===== src/rtl/mtm_alu_pkg.sv =====
// rtl/mtm_alu_pkg.sv - shared state encoding, frame timing and control-code constants for the tx scheduler
package mtm_alu_pkg;

   typedef enum logic [1:0] {
      ST_IDLE = 2'd0,
      ST_LOAD = 2'd1,
      ST_SEND = 2'd2,
      ST_GAP  = 2'd3
   } tx_state_t;

   localparam int TIMER_W    = 16;
   localparam int FRAME_DATA = 56;
   localparam int FRAME_ERR  = 12;

   localparam logic [7:0] CTL_IDLE = 8'hFF;
   localparam logic [7:0] ERR_DATA = 8'hC9;
   localparam logic [7:0] ERR_CRC  = 8'hA5;
   localparam logic [7:0] ERR_OP   = 8'h93;

   function automatic logic [TIMER_W-1:0] frame_len(input logic is_err);
      return is_err ? TIMER_W'(FRAME_ERR) : TIMER_W'(FRAME_DATA);
   endfunction

endpackage


===== src/rtl/mtm_alu_tx_scheduler_if.sv =====
// rtl/mtm_alu_tx_scheduler_if.sv - result/error offer and serializer bus; drop_cnt only with MTM_ALU_TXSCHED_STATS_EN
interface mtm_alu_tx_scheduler_if;

   logic        res_valid;
   logic        res_ready;
   logic [31:0] res_C;
   logic [7:0]  res_CTL;
   logic        err_valid;
   logic [7:0]  err_CTL;
   logic [31:0] ser_C;
   logic [7:0]  ser_CTL;
   logic        ser_load;
   logic        busy;

`ifdef MTM_ALU_TXSCHED_STATS_EN
   logic [7:0]  drop_cnt;

   modport master (
      output res_valid, res_C, res_CTL, err_valid, err_CTL,
      input  res_ready, ser_C, ser_CTL, ser_load, busy, drop_cnt
   );

   modport slave (
      input  res_valid, res_C, res_CTL, err_valid, err_CTL,
      output res_ready, ser_C, ser_CTL, ser_load, busy, drop_cnt
   );
`else
   modport master (
      output res_valid, res_C, res_CTL, err_valid, err_CTL,
      input  res_ready, ser_C, ser_CTL, ser_load, busy
   );

   modport slave (
      input  res_valid, res_C, res_CTL, err_valid, err_CTL,
      output res_ready, ser_C, ser_CTL, ser_load, busy
   );
`endif

endinterface


===== src/rtl/mtm_alu_txsched_fifo.sv =====
// rtl/mtm_alu_txsched_fifo.sv - synchronous power-of-two result queue with registered pointers
module mtm_alu_txsched_fifo #(
   parameter int DEPTH = 2,
   parameter int WIDTH = 40
) (
   input  logic             clk,
   input  logic             reset,
   input  logic             push,
   input  logic             pop,
   input  logic [WIDTH-1:0] wdata,
   output logic [WIDTH-1:0] rdata,
   output logic             full,
   output logic             empty
);

   localparam int AW = $clog2(DEPTH);
   localparam logic [AW:0] PTR_ONE = {{AW{1'b0}}, 1'b1};

   logic [WIDTH-1:0] mem [DEPTH];
   logic [AW:0]      wptr;
   logic [AW:0]      rptr;
   logic             do_push;
   logic             do_pop;

   assign do_push = push && !full;
   assign do_pop  = pop && !empty;

   // Extra pointer MSB distinguishes full from empty when the indices match.
   assign empty = (wptr == rptr);
   assign full  = (wptr[AW] != rptr[AW]) && (wptr[AW-1:0] == rptr[AW-1:0]);
   assign rdata = mem[rptr[AW-1:0]];

   always_ff @(posedge clk) begin
      if (reset) begin
         wptr <= '0;
         rptr <= '0;
      end else begin
         if (do_push) wptr <= wptr + PTR_ONE;
         if (do_pop)  rptr <= rptr + PTR_ONE;
      end
   end

   always_ff @(posedge clk) begin
      if (do_push) mem[wptr[AW-1:0]] <= wdata;
   end

endmodule


===== src/rtl/mtm_alu_tx_scheduler.sv =====
// rtl/mtm_alu_tx_scheduler.sv - frame scheduler for results and errors; MTM_ALU_TXSCHED_STATS_EN adds drop_cnt
module mtm_alu_tx_scheduler
   import mtm_alu_pkg::*;
#(
   parameter int RES_FIFO_DEPTH = 2,
   parameter int GAP_CYCLES     = 1
) (
   input  logic                   clk,
   input  logic                   reset,
   mtm_alu_tx_scheduler_if.slave  bus
);

   localparam logic [TIMER_W-1:0] TIMER_ONE = TIMER_W'(1);

   tx_state_t          state;
   logic [TIMER_W-1:0] timer;
   logic               sel_err;
   logic               last_err;
   logic               err_full;
   logic [7:0]         err_code;
   logic               q_full;
   logic               q_empty;
   logic [39:0]        q_head;
   logic               ready;
   logic               pending;
   logic               pick_err;
   logic               ser_load_q;
   logic [31:0]        ser_c_q;
   logic [7:0]         ser_ctl_q;

   assign ready   = !reset && !q_full;
   assign pending = err_full || !q_empty;
   // Errors normally win, but a queued result gets the slot right after an error frame.
   assign pick_err = err_full && !(last_err && !q_empty);

   mtm_alu_txsched_fifo #(
      .DEPTH (RES_FIFO_DEPTH),
      .WIDTH (40)
   ) u_fifo (
      .clk   (clk),
      .reset (reset),
      .push  (bus.res_valid && ready),
      .pop   (state == ST_LOAD && !sel_err),
      .wdata ({bus.res_C, bus.res_CTL}),
      .rdata (q_head),
      .full  (q_full),
      .empty (q_empty)
   );

   always_ff @(posedge clk) begin
      if (reset) begin
         err_full <= 1'b0;
         err_code <= 8'h00;
      end else if (bus.err_valid && !err_full) begin
         err_full <= 1'b1;
         err_code <= bus.err_CTL;
      end else if (state == ST_LOAD && sel_err) begin
         err_full <= 1'b0;
      end
   end

   always_ff @(posedge clk) begin
      if (reset) begin
         state      <= ST_IDLE;
         timer      <= '0;
         sel_err    <= 1'b0;
         last_err   <= 1'b0;
         ser_load_q <= 1'b0;
         ser_c_q    <= '0;
         ser_ctl_q  <= CTL_IDLE;
      end else begin
         ser_load_q <= 1'b0;
         ser_c_q    <= '0;
         ser_ctl_q  <= CTL_IDLE;
         case (state)
            ST_IDLE: begin
               if (pending) begin
                  state      <= ST_LOAD;
                  sel_err    <= pick_err;
                  last_err   <= pick_err;
                  ser_load_q <= 1'b1;
                  ser_c_q    <= pick_err ? 32'd0 : q_head[39:8];
                  ser_ctl_q  <= pick_err ? err_code : q_head[7:0];
               end
            end
            ST_LOAD: begin
               state <= ST_SEND;
               timer <= frame_len(sel_err);
            end
            ST_SEND: begin
               timer <= timer - TIMER_ONE;
               if (timer == TIMER_ONE) begin
                  state <= ST_GAP;
                  timer <= TIMER_W'(GAP_CYCLES);
               end
            end
            ST_GAP: begin
               timer <= timer - TIMER_ONE;
               if (timer == TIMER_ONE) state <= ST_IDLE;
            end
            default: state <= ST_IDLE;
         endcase
      end
   end

`ifdef MTM_ALU_TXSCHED_STATS_EN
   logic [7:0] drop_cnt;

   always_ff @(posedge clk) begin
      if (reset) begin
         drop_cnt <= 8'd0;
      end else if (bus.err_valid && err_full && drop_cnt != 8'hFF) begin
         drop_cnt <= drop_cnt + 8'd1;
      end
   end

   assign bus.drop_cnt = drop_cnt;
`endif

   // Outputs are forced to their idle values for the whole reset cycle.
   assign bus.res_ready = ready;
   assign bus.busy      = !reset && (state != ST_IDLE || pending);
   assign bus.ser_load  = !reset && ser_load_q;
   assign bus.ser_C     = reset ? 32'd0 : ser_c_q;
   assign bus.ser_CTL   = reset ? CTL_IDLE : ser_ctl_q;

endmodule


===== src/flat_wrapper.sv =====
// flat-port wrapper written by rule: the top's interface ports become plain ports
module mtm_alu_tx_scheduler_flat import mtm_alu_pkg::*;
#(
   parameter int RES_FIFO_DEPTH = 2,
   parameter int GAP_CYCLES     = 1
)
  (clk, reset, bus_res_valid, bus_res_C, bus_res_CTL, bus_err_valid, bus_err_CTL, bus_res_ready, bus_ser_C, bus_ser_CTL, bus_ser_load, bus_busy);
  mtm_alu_tx_scheduler_if bus_i ();
  input  logic clk;
  input  logic reset;
  input wire logic [$bits(bus_i.res_valid)-1:0] bus_res_valid;
  input wire logic [$bits(bus_i.res_C)-1:0] bus_res_C;
  input wire logic [$bits(bus_i.res_CTL)-1:0] bus_res_CTL;
  input wire logic [$bits(bus_i.err_valid)-1:0] bus_err_valid;
  input wire logic [$bits(bus_i.err_CTL)-1:0] bus_err_CTL;
  output wire logic [$bits(bus_i.res_ready)-1:0] bus_res_ready;
  output wire logic [$bits(bus_i.ser_C)-1:0] bus_ser_C;
  output wire logic [$bits(bus_i.ser_CTL)-1:0] bus_ser_CTL;
  output wire logic [$bits(bus_i.ser_load)-1:0] bus_ser_load;
  output wire logic [$bits(bus_i.busy)-1:0] bus_busy;
  assign bus_i.res_valid = bus_res_valid;
  assign bus_i.res_C = bus_res_C;
  assign bus_i.res_CTL = bus_res_CTL;
  assign bus_i.err_valid = bus_err_valid;
  assign bus_i.err_CTL = bus_err_CTL;
  assign bus_res_ready = bus_i.res_ready;
  assign bus_ser_C = bus_i.ser_C;
  assign bus_ser_CTL = bus_i.ser_CTL;
  assign bus_ser_load = bus_i.ser_load;
  assign bus_busy = bus_i.busy;
  mtm_alu_tx_scheduler #(.RES_FIFO_DEPTH(RES_FIFO_DEPTH), .GAP_CYCLES(GAP_CYCLES)) u_core (.clk(clk), .reset(reset), .bus(bus_i));
endmodule

===== config.mk =====
export PLATFORM = ihp-sg13g2
export DESIGN_NAME = mtm_alu_tx_scheduler_flat
export DESIGN_NICKNAME = d
export VERILOG_FILES = /design/src/rtl/mtm_alu_pkg.sv /design/src/rtl/mtm_alu_tx_scheduler_if.sv /design/src/rtl/mtm_alu_txsched_fifo.sv /design/src/rtl/mtm_alu_tx_scheduler.sv /design/src/flat_wrapper.sv
export SDC_FILE = /design/constraint.sdc
export NUM_CORES = 1
export LEC_CHECK = 0
export BUFFER_PORTS_ARGS = -buffer_cell sg13g2_buf_2
export CAP_MARGIN = 20
export CORE_MARGIN = 18
export CORE_UTILIZATION = 57
export CTS_CLUSTER_SIZE = 4
export DETAILED_ROUTE_END_ITERATION = 6
export PLACE_DENSITY = 0.81
export SLEW_MARGIN = 15
export SYNTH_ARGS = -nofsm -noshare
export SYNTH_HDL_FRONTEND = slang
export SYNTH_HIERARCHICAL = 1
export SYNTH_SLANG_ARGS = --single-unit

===== constraint.sdc =====
create_clock -name clk -period 1.8 [get_ports clk]
set_input_delay 0.18 -clock clk [delete_from_list [all_inputs] [get_ports clk]]
set_output_delay 0.18 -clock clk [all_outputs]
set_load 0.005 [all_outputs]

==> results of run 1 <==
## layer usage
metal | vias to the layer above | wire, µm
Metal4 | 0 | 420
Metal5 | - | 0
Metal2 | 2072 | 12800
Metal1 | 2578 | -
Metal3 | 66 | 7990
## placed cells by master, fill, tap and decap left out, types with 14 or more instances in the layout
cell,instances
nand2_1,36
buf_16,16
dlygate4sd3_1,29
dfrbpq_1,154
buf_2,102
tiehi,154
mux2_1,117
inv_1,14
a21oi_1,25
and2_1,42
nor2b_1,39
buf_8,37
buf_1,34
nand3_1,14
## path summary, 6_finish.rpt
kind | start | endpoint | slack (ns) | depth (start not counted)
setup / recovery | reset | bus_ser_CTL[6] | 0.17 | 8
setup reg to reg | u_core/u_fifo/wptr[1]$_SDFFE_PP0P_ | u_core/u_fifo/mem[0][0]$_DFFE_PP_ | 0.18 | 9
hold reg to reg | u_core/err_code[7]$_SDFFE_PP0P_ | u_core/err_code[7]$_SDFFE_PP0P_ | 0.30 | 2
hold / removal | bus_res_C[16] | u_core/u_fifo/mem[1][24]$_DFFE_PP_ | 0.02 | 2
## kinds of logic (layout without fill, tap and decap cells)
family / after synthesis / after routing
compound gates: 40 / 40
xor+xnor: 6 / 6
buf+inv: 41 / 233
flops: 154 / 154
mux: 127 / 127
other cells: 2 / 154
simple gates: 193 / 193
## stage by stage
step,setup slack (ns),power (mW),area [µm²]
2_1_floorplan,0.428,7.45,13700
4_1_cts,0.0479,11.7,16500
6_report,0.167,11.7,16600
5_1_grt,0.00460,12.1,16600
3_3_place_gp,0.260,7.82,14600
3_5_place_dp,0.147,7.91,14600
## repair_timing
action,in CTS,in global routing
resized for setup,0,3
setup buffers,0,0
hold buffers,24,5
endpoints found under the setup margin,0,7
hold endpoints to repair,27,5
## where the power goes
| part | internal, mW | switching (mW) |
|---|---|---|
| Combinational | 1.04 | 0.742 |
| Sequential | 5.81 | 0.331 |
| Clock | 2.64 | 1.12 |
| Total | 9.49 | 2.19 |
## sequential cells by signal, indices dropped and copies added (netlist names), named ones only
name and cells:
u_core/u_fifo/wptr 2, u_core/err_full 1, u_core/u_fifo/mem 80, u_core/err_code 8, u_core/ser_load_q 1, u_core/ser_ctl_q 8
u_core/ser_c_q 32, u_core/state 2, u_core/last_err 1, u_core/timer 16, u_core/u_fifo/rptr 2
## layout make-up
class	instances	area [µm²]
multi-input cells	366	4580
inverters	8	43.5
clock inverters	6	32.7
tie cells	154	1120
flip-flops and latches	154	7540
clock buffers	49	1500
fillers	850	5290
repair buffers	170	1750
## critical path: stages
cell and delay, ns:
dlygate4sd3_1 0.35, buf_2 0.11, buf_2 0.15, buf_2 0.15
buf_1 0.17, buf_1 0.16, or2_1 0.11, buf_2 0.07
==> results.md, run 1 <==
* Flip-flop and latch count after synthesis at 154
* Width of the die at 185 µm
* Via count at approximately 4.7k
* Top-count cell post-synth: dfrbpq_1
* Drt drc at 0
* Vias per cell at 5.20
* GR Overflow Total at 0
* Synth unique cells at 35
* Final setup fails at 0
* Syn Inst Count at 563
* Dpl cells at around 820
* CTS tree: built
* Vias in the first global route at 5092
* Yosys warnings at 5
* First-pass GRT wire length at 33700 µm
* Initial drt markers at about 180
* Peak supply drop at roughly 6 mV
* Post-synthesis xor/xnor area fraction at less than 1%
* Ratio of cells with drive above 1 in the final layout at 19.2%
* Crit share post-route at 90.7%
* PD cells at 705 mW/mm²
* Clock skew at just over 0.004 ns
* Routability cong. at 0.503
* Synth area leader: dfrbpq_1
* # port buffers at 94
* Initial antenna violation count at 0
* Status: finished, violations left
* MaxCap Viol Count at 0
* I/O pin count at 95
* Post-synthesis simple-gate area fraction at 14.1%
* Ant. Diodes at 0
* Initial Utilization at 57.6%
* RSZ-0062 raised after global routing: false
* All-Layer GR Usage at under 10%
* Crit-path max FO at 8
* Metal2 Usage GRT at 23.9%
* WP data arrival at around 1.5 ns
* First-pass iteration count of the detailed router at 4
* Kind of critical path: in2out
* Crit path launch type: primary input
* Area growth, synth to finish at 31.6%
* WL per Instance at 23.4 µm
* Die area at 0.0341 mm²
* Final ANT Viol Nets at 0
* Syn Std Cell Area at around 0.013 mm²
* Final min period at approximately 1.6 ns
* Lkg Pwr at 469 nW
* DP HPWL at about 16000 µm
* Synthesized area per cell at around 22 µm²
* Largest family of logic cells by synthesized area: multiplexers
* Post-Layout Cell Count at a little over 900
* Clk root buf: buf_8
* Final WL at 21200 µm
* Fin util at 75.8%
* Clock latency at the later pin of the worst-skew pair at around 0.37 ns
* Top post-synthesis cells by count: 154 x dfrbpq_1, 117 x mux2_1, 42 x and2_1, 39 x nor2b_1, 36 x nand2_1
* Most common flop cell mapped by yosys: dfrbpq_1
* Final Hold Viols at 0
* Routing usage on Metal4 at 0.0528%
* CTS sink count at 154
* Cts bufs inserted at 49
* Hold/Removal Path Class: in2reg
* N_taps at 0
* Slew Limit Fails at 0
* Nets at 955
* Violated checks: max-fanout violations
* Chip Height at 185 µm
* Metal3 GRT Util at 11.8%
* Global route hottest layer: Metal2
* Slew @ Worst Pin at 0.302 ns
* # rows at 39
* Share of the synthesized area in the top cell type at about three fifths
* Worst-path clk slew at around 0.02 ns
* Largest net degree at the start of global routing at 17
* Buffer depth of the longest clock path at 3
* Compound-gate portion of the synthesized area at roughly 3%
* H-tree levels at 5
* CP endpoint kind: primary output
* Mux share of post-synthesis cell area at between 15 and 20%
* Max-fanout violation count at 1
* Placeable Area at 0.0219 mm²
* Register area share after synthesis at 59.9%
* WHS at roughly 0.015 ns
* FMAX at approximately 610 MHz
* Worst Path Required at 1.62 ns
* Setup TNS at 0 ns
* Max_slew headroom at 87.9%
* Synth top area cells: dfrbpq_1 60%, mux2_1 17%, and2_1 3.0%
No activity file was read; power rests on OpenSTA's default activity.
==> run 2: changes to the inputs <==
--- a/config.mk
+++ b/config.mk
@@ -11,7 +11,7 @@
 export CORE_UTILIZATION = 57
 export CTS_CLUSTER_SIZE = 4
 export DETAILED_ROUTE_END_ITERATION = 6
-export PLACE_DENSITY = 0.81
+export PLACE_DENSITY = 0.89
 export SLEW_MARGIN = 15
 export SYNTH_ARGS = -nofsm -noshare
 export SYNTH_HDL_FRONTEND = slang
==> results.md, run 2 (synthesized netlist as in run 1, its figures left out) <==
* Vias in the first global route at 5187
* Post-Layout Cell Count at 894
* Buffer depth of the longest clock path at 3
* Overall Power at around 12 mW
* WHS at 0.0208 ns
* Final WL at 24600 µm
* Dpl cells at 820
* All-Layer GR Usage at 9.68%
* Lkg Pwr at 490 nW
* Status: finished, violations left
* Die area at 0.0341 mm²
* Drt drc at 0
* Clock skew at 0.00563 ns
* CTS tree: built
* WL Metal3 at 8890 µm
* Clk root buf: buf_8
* R2R Path Start: u_core/u_fifo/wptr[0]$_SDFFE_PP0P_
* # port buffers at 94
* H-tree levels at 5
* Vias per cell at roughly 5.7
* Peak supply drop at 7.11 mV
* Violated checks: max-fanout violations
* Final min period at roughly 1.6 ns
* Post-place instance area at 0.0145 mm²
* Crit path launch type: flip-flop
* Chip Height at 185 µm
* RSZ-0062 raised after global routing: false
* CP endpoint kind: flip-flop
* I/O pin count at 95
* Slew Limit Fails at 0
* PD cells at approximately 730 mW/mm²
* Final setup margin at roughly 0.16 ns
* Final setup fails at 0
* Wl on Metal2 at 14700 µm
* Most frequent cells in the layout: 154 x dfrbpq_1, 154 x tiehi, 117 x mux2_1, 98 x buf_2, 42 x and2_1
* Max reg flops at 80
* Area occupied by multi-input gates at 0.00458 mm²
* Fin util at 74.7%
* Final Instance Area at 0.0163 mm²
* Hold/Removal Path Class: in2reg
* Crit share post-route at 91.3%
* Initial drt markers at 351
* Routability cong. at 0.501
* FMAX at 609 MHz
* Kind of critical path: reg2reg
* Max-fanout violation count at 1
* Ant. Diodes at 0
* N_taps at 0
* WL per Instance at 27.5 µm
* Largest net degree at the start of global routing at 17
* Hold path start: bus_res_C[7]
* # rows at 39
* Ratio of cells with drive above 1 in the final layout at 19.2%
* Routed Metal4 length at 1020 µm
* Worst Path Required at 2.04 ns
* Nets at 942
* Crit-path max FO at 8
* Max_slew headroom at 86.1%
* WP data arrival at about 1.9 ns
* Clock latency at the later pin of the worst-skew pair at 0.37 ns
* Crit path from: u_core/u_fifo/wptr[0]$_SDFFE_PP0P_
* Worst-path clk slew at around 0.03 ns
* First-pass GRT wire length at 37300 µm
* CTS sink count at 154
* Initial antenna violation count at 0
* Initial Utilization at 57.6%
* Area growth, synth to finish at 29.7%
* Final ANT Viol Nets at 0
* Width of the die at 185 µm
* GR Overflow Total at 0
* Place WS at 0.121 ns
* Filler cell count at between 800 and 900
* Setup TNS at 0 ns
* MaxCap Viol Count at 0
* Cts bufs inserted at just under 50
* Slew @ Worst Pin at ~0.35 ns
* Via count at 5084
* DP HPWL at 16200 µm
* Placeable Area at 0.0219 mm²
* First-pass iteration count of the detailed router at 4
* Register area at ~0.0075 mm²
* Final Hold Viols at 0
-- run 2: layout make-up --
type	instances	area share (%)
clock inverter	6	0.200
inverter	8	0.267
clock buffer	49	9.21
sequential	154	46.2
tie	154	6.84
timing repair buffer	157	9.26
multi-input combinational	366	28.0
-- run 2: power by group --
| group | total, mW | switching (mW) | internal [mW] |
|---|---|---|---|
| Combinational | 1.85 | 0.828 | 1.02 |
| Sequential | 6.17 | 0.361 | 5.81 |
| Clock | 3.83 | 1.19 | 2.64 |
-- run 2: path summary, 6_finish.rpt --
kind	slack, ns	cells after the start	end
setup / recovery	0.16	9	u_core/u_fifo/mem[1][23]$_DFFE_PP_
hold / removal	0.02	2	u_core/u_fifo/mem[0][15]$_DFFE_PP_
setup reg to reg	0.16	9	u_core/u_fifo/mem[1][23]$_DFFE_PP_
hold reg to reg	0.30	2	u_core/err_code[2]$_SDFFE_PP0P_
-- run 2: worst max-delay path, cell delays in order (launching register included) --
cell	delay, ns
dfrbpq_1	0.22
xor2_1	0.17
nor2_1	0.08
nor2_1	0.12
and2_1	0.18
nand2_1	0.09
a21oi_2	0.16
buf_2	0.21
buf_8	0.13
mux2_1	0.16
-- run 2: per-layer routing --
| layer | up-vias | track usage, % | share of wire (%) |
|---|---|---|---|
| Metal1 | 2563 | - | - |
| Metal2 | 2365 | 27.5 | 60 |
| Metal3 | 156 | 12.7 | 36 |
| Metal4 | 0 | 0.304 | 4.2 |
| Metal5 | - | 0 | 0 |
-- run 2: what timing repair did --
action | CTS | global route
resized for setup | 0 | 2
setup buffers | 0 | 5
endpoints found under the setup margin | 0 | 41
endpoints found under the hold margin | 10 | 6
hold buffers | 10 | 4
==> run 3: changes to the inputs <==
--- a/config.mk
+++ b/config.mk
@@ -8,10 +8,10 @@
 export BUFFER_PORTS_ARGS = -buffer_cell sg13g2_buf_2
 export CAP_MARGIN = 20
 export CORE_MARGIN = 18
-export CORE_UTILIZATION = 57
+export CORE_UTILIZATION = 52
 export CTS_CLUSTER_SIZE = 4
 export DETAILED_ROUTE_END_ITERATION = 6
-export PLACE_DENSITY = 0.89
+export PLACE_DENSITY = 0.86
 export SLEW_MARGIN = 15
 export SYNTH_ARGS = -nofsm -noshare
 export SYNTH_HDL_FRONTEND = slang
==> constraint.sdc (replaced) <==
create_clock -name clk -period 1.3 [get_ports clk]
set_input_delay 0.13 -clock clk [delete_from_list [all_inputs] [get_ports clk]]
set_output_delay 0.13 -clock clk [all_outputs]
set_load 0.005 [all_outputs]
==> results.md, run 3 (synthesized netlist as in run 1, its figures left out) <==
* Status: finished, violations left
* Violated checks: max-fanout violations, negative setup slack
* Peak supply drop at ~13 mV
* Sw frac at ~20%
* Final min period at about 1.4 ns
* WP data arrival at 1.64 ns
* Initial drt markers at 374
* Reg2Reg Depth at 9
* Fin util at between 70% and 80%
* All-Layer GR Usage at between 8 and 9%
* # rows at 40
* Sequential share of power at 51.1%
* WL per Instance at 25.5 µm
* PD cells at about 940 mW/mm²
* Crit path from: u_core/u_fifo/rptr[0]$_SDFFE_PP0P_
* Die area at 0.0367 mm²
* Register area at 0.00755 mm²
* Global route hottest layer: Metal2
* MaxCap Viol Count at 0
* Area growth, synth to finish at 40.7%
* Hold path start: reset
* Most frequent cells in the layout: 154 x tiehi, 150 x dfrbpq_1, 117 x mux2_1, 105 x buf_2, 49 x dlygate4sd3_1
* Vias in the first global route at about 5.3k
* I/O pin count at 95
* Routing usage on Metal4 at less than 1%
* Final Hold Viols at 0
* Pint at 13.4 mW
* Hold path cells at 3
* R2r endpoint: u_core/ser_c_q[27]$_SDFF_PP0_
* Chip Height at 192 µm
* Slew @ Worst Pin at 0.334 ns
* Cts bufs inserted at 49
* Final ANT Viol Nets at 0
* Final setup margin at -0.101 ns
* FMAX at slightly above 700 MHz
* Nets at 1003
* Crit path launch type: flip-flop
* Vias per cell at around 5.4
* Worst Path Required at 1.54 ns
* Final setup fails at 95
* # port buffers at 94
* Via count at 5208
* Final WL at ~24000 µm
* Drt drc at 0
* CTS tree: built
* Initial Utilization at a little over half
* Max_slew headroom at between 80% and 90%
* Largest net degree at the start of global routing at 17
* Worst-path clk slew at ~0.030 ns
* GR Overflow Total at 0
* Area occupied by multi-input gates at 0.00462 mm²
* Overall Power at 16.7 mW
* Slew Limit Fails at 0
* Combinational share of power at 17.3%
* Max-fanout violation count at 1
* Kind of critical path: reg2reg
* N_taps at 0
* Psw at ~3.3 mW
* Ant. Diodes at 0
* Metal2 Usage GRT at between 20 and 25%
* RSZ-0062 raised after global routing: true
* Routability cong. at 0.498
* Crit-path max FO at 5
* CTS sink count at 154
* First-pass GRT wire length at 36200 µm
* Placeable Area at 0.0234 mm²
* Filler cell count at 830
* Hold endpoint: u_core/ser_load_q$_SDFF_PP0_
* Initial antenna violation count at 0
* DP HPWL at 14900 µm
* Buffer depth of the longest clock path at 3
* First-pass iteration count of the detailed router at 4
* R2R setup slack at -0.10 ns
* CP endpoint kind: flip-flop
* Max reg flops at 80
* Crit share post-route at 108%
* Lkg Pwr at roughly 540 nW
* WHS at around 0.045 ns
* Hold/Removal Path Class: in2reg
* Width of the die at around 190 µm
* Ratio of cells with drive above 1 in the final layout at around 22%
* Leading cell type in the layout, fill and taps excluded: tiehi
* R2R Path Start: u_core/u_fifo/rptr[0]$_SDFFE_PP0P_
* Clock latency at the later pin of the worst-skew pair at approximately 0.37 ns
* H-tree levels at 5
* Metal3 GRT Util at 11.9%
* Clock skew at about 0.0078 ns
* Clk root buf: buf_8
* Clk pwr share at 31.6%
-- run 3: cell types whose count changed in the layout (fill, tap and decap cells not counted), sizes merged --
cell         previous run  this run
buf                   192       219
dlygate4sd3            14        49
-- run 3: cell type report --
| type | count | area share (%) |
|---|---|---|
| Clock buffer | 50 | 8.53 |
| Clock inverter | 6 | 0.184 |
| Inverter | 8 | 0.246 |
| Multi-Input combinational cell | 366 | 26.1 |
| Sequential cell | 154 | 42.6 |
| Tie cell | 154 | 6.31 |
| Timing Repair Buffer | 218 | 16.0 |
-- run 3: worst max-delay path by stage --
stage,depth (start not counted),slack (ns),end
after global routing,9,-0.18,u_core/ser_c_q[27]$_SDFF_PP0_
after detailed placement,7,-0.10,u_core/ser_c_q[29]$_SDFF_PP0_
after global placement,7,-0.10,u_core/ser_c_q[15]$_SDFF_PP0_
after CTS,7,-0.04,bus_busy
after floorplan,9,0.005,u_core/u_fifo/mem[1][0]$_DFFE_PP_
final,9,-0.10,u_core/ser_c_q[27]$_SDFF_PP0_
-- run 3: routing by layer --
metal | share of wire (%) | routed length (µm)
Metal5 | 0.21 | 52
Metal4 | 5.7 | 1390
Metal3 | 37 | 8910
Metal2 | 57 | 14000
-- run 3: worst max-delay path, cell delays in order, from the launching register on --
cell	delay, ns
dfrbpq_2	0.20
xor2_1	0.17
buf_1	0.12
nor2_2	0.04
nor2b_2	0.10
nor4_2	0.13
and2_2	0.22
buf_2	0.12
buf_8	0.08
and2_1	0.09
-- run 3: timing repair --
| action | in CTS | in global routing |
|---|---|---|
| endpoints found under the hold margin | 89 | 0 |
| hold buffers | 49 | 0 |
| gates resized for setup | 10 | 43 |
| setup buffers | 7 | 12 |
| setup endpoints to repair | 83 | 123 |
| pin swaps | 7 | 12 |
-- run 3: power groups by stage --
stage / clock [mW] / combinational [mW] / sequential (mW)
after global placement: 0 / 2.37 / 8.52
after global routing: 5.54 / 3.13 / 8.64
after floorplan: 0 / 1.94 / 8.37
after CTS: 5.30 / 2.59 / 8.51
final: 5.29 / 2.89 / 8.54
after detailed placement: 0 / 2.43 / 8.55
-- run 3: through the flow --
step | setup WS, ns | instances | area, µm² | setup TNS (ns)
floorplan | 0.00525 | 715 | 13700 | 0
global placement | -0.100 | 833 | 14700 | -2.34
detailed placement | -0.103 | 833 | 14700 | -2.89
CTS | -0.0440 | 945 | 17200 | -0.0440
global route | -0.175 | 956 | 17700 | -12.81
finish | -0.101 | 956 | 17700 | -4.23
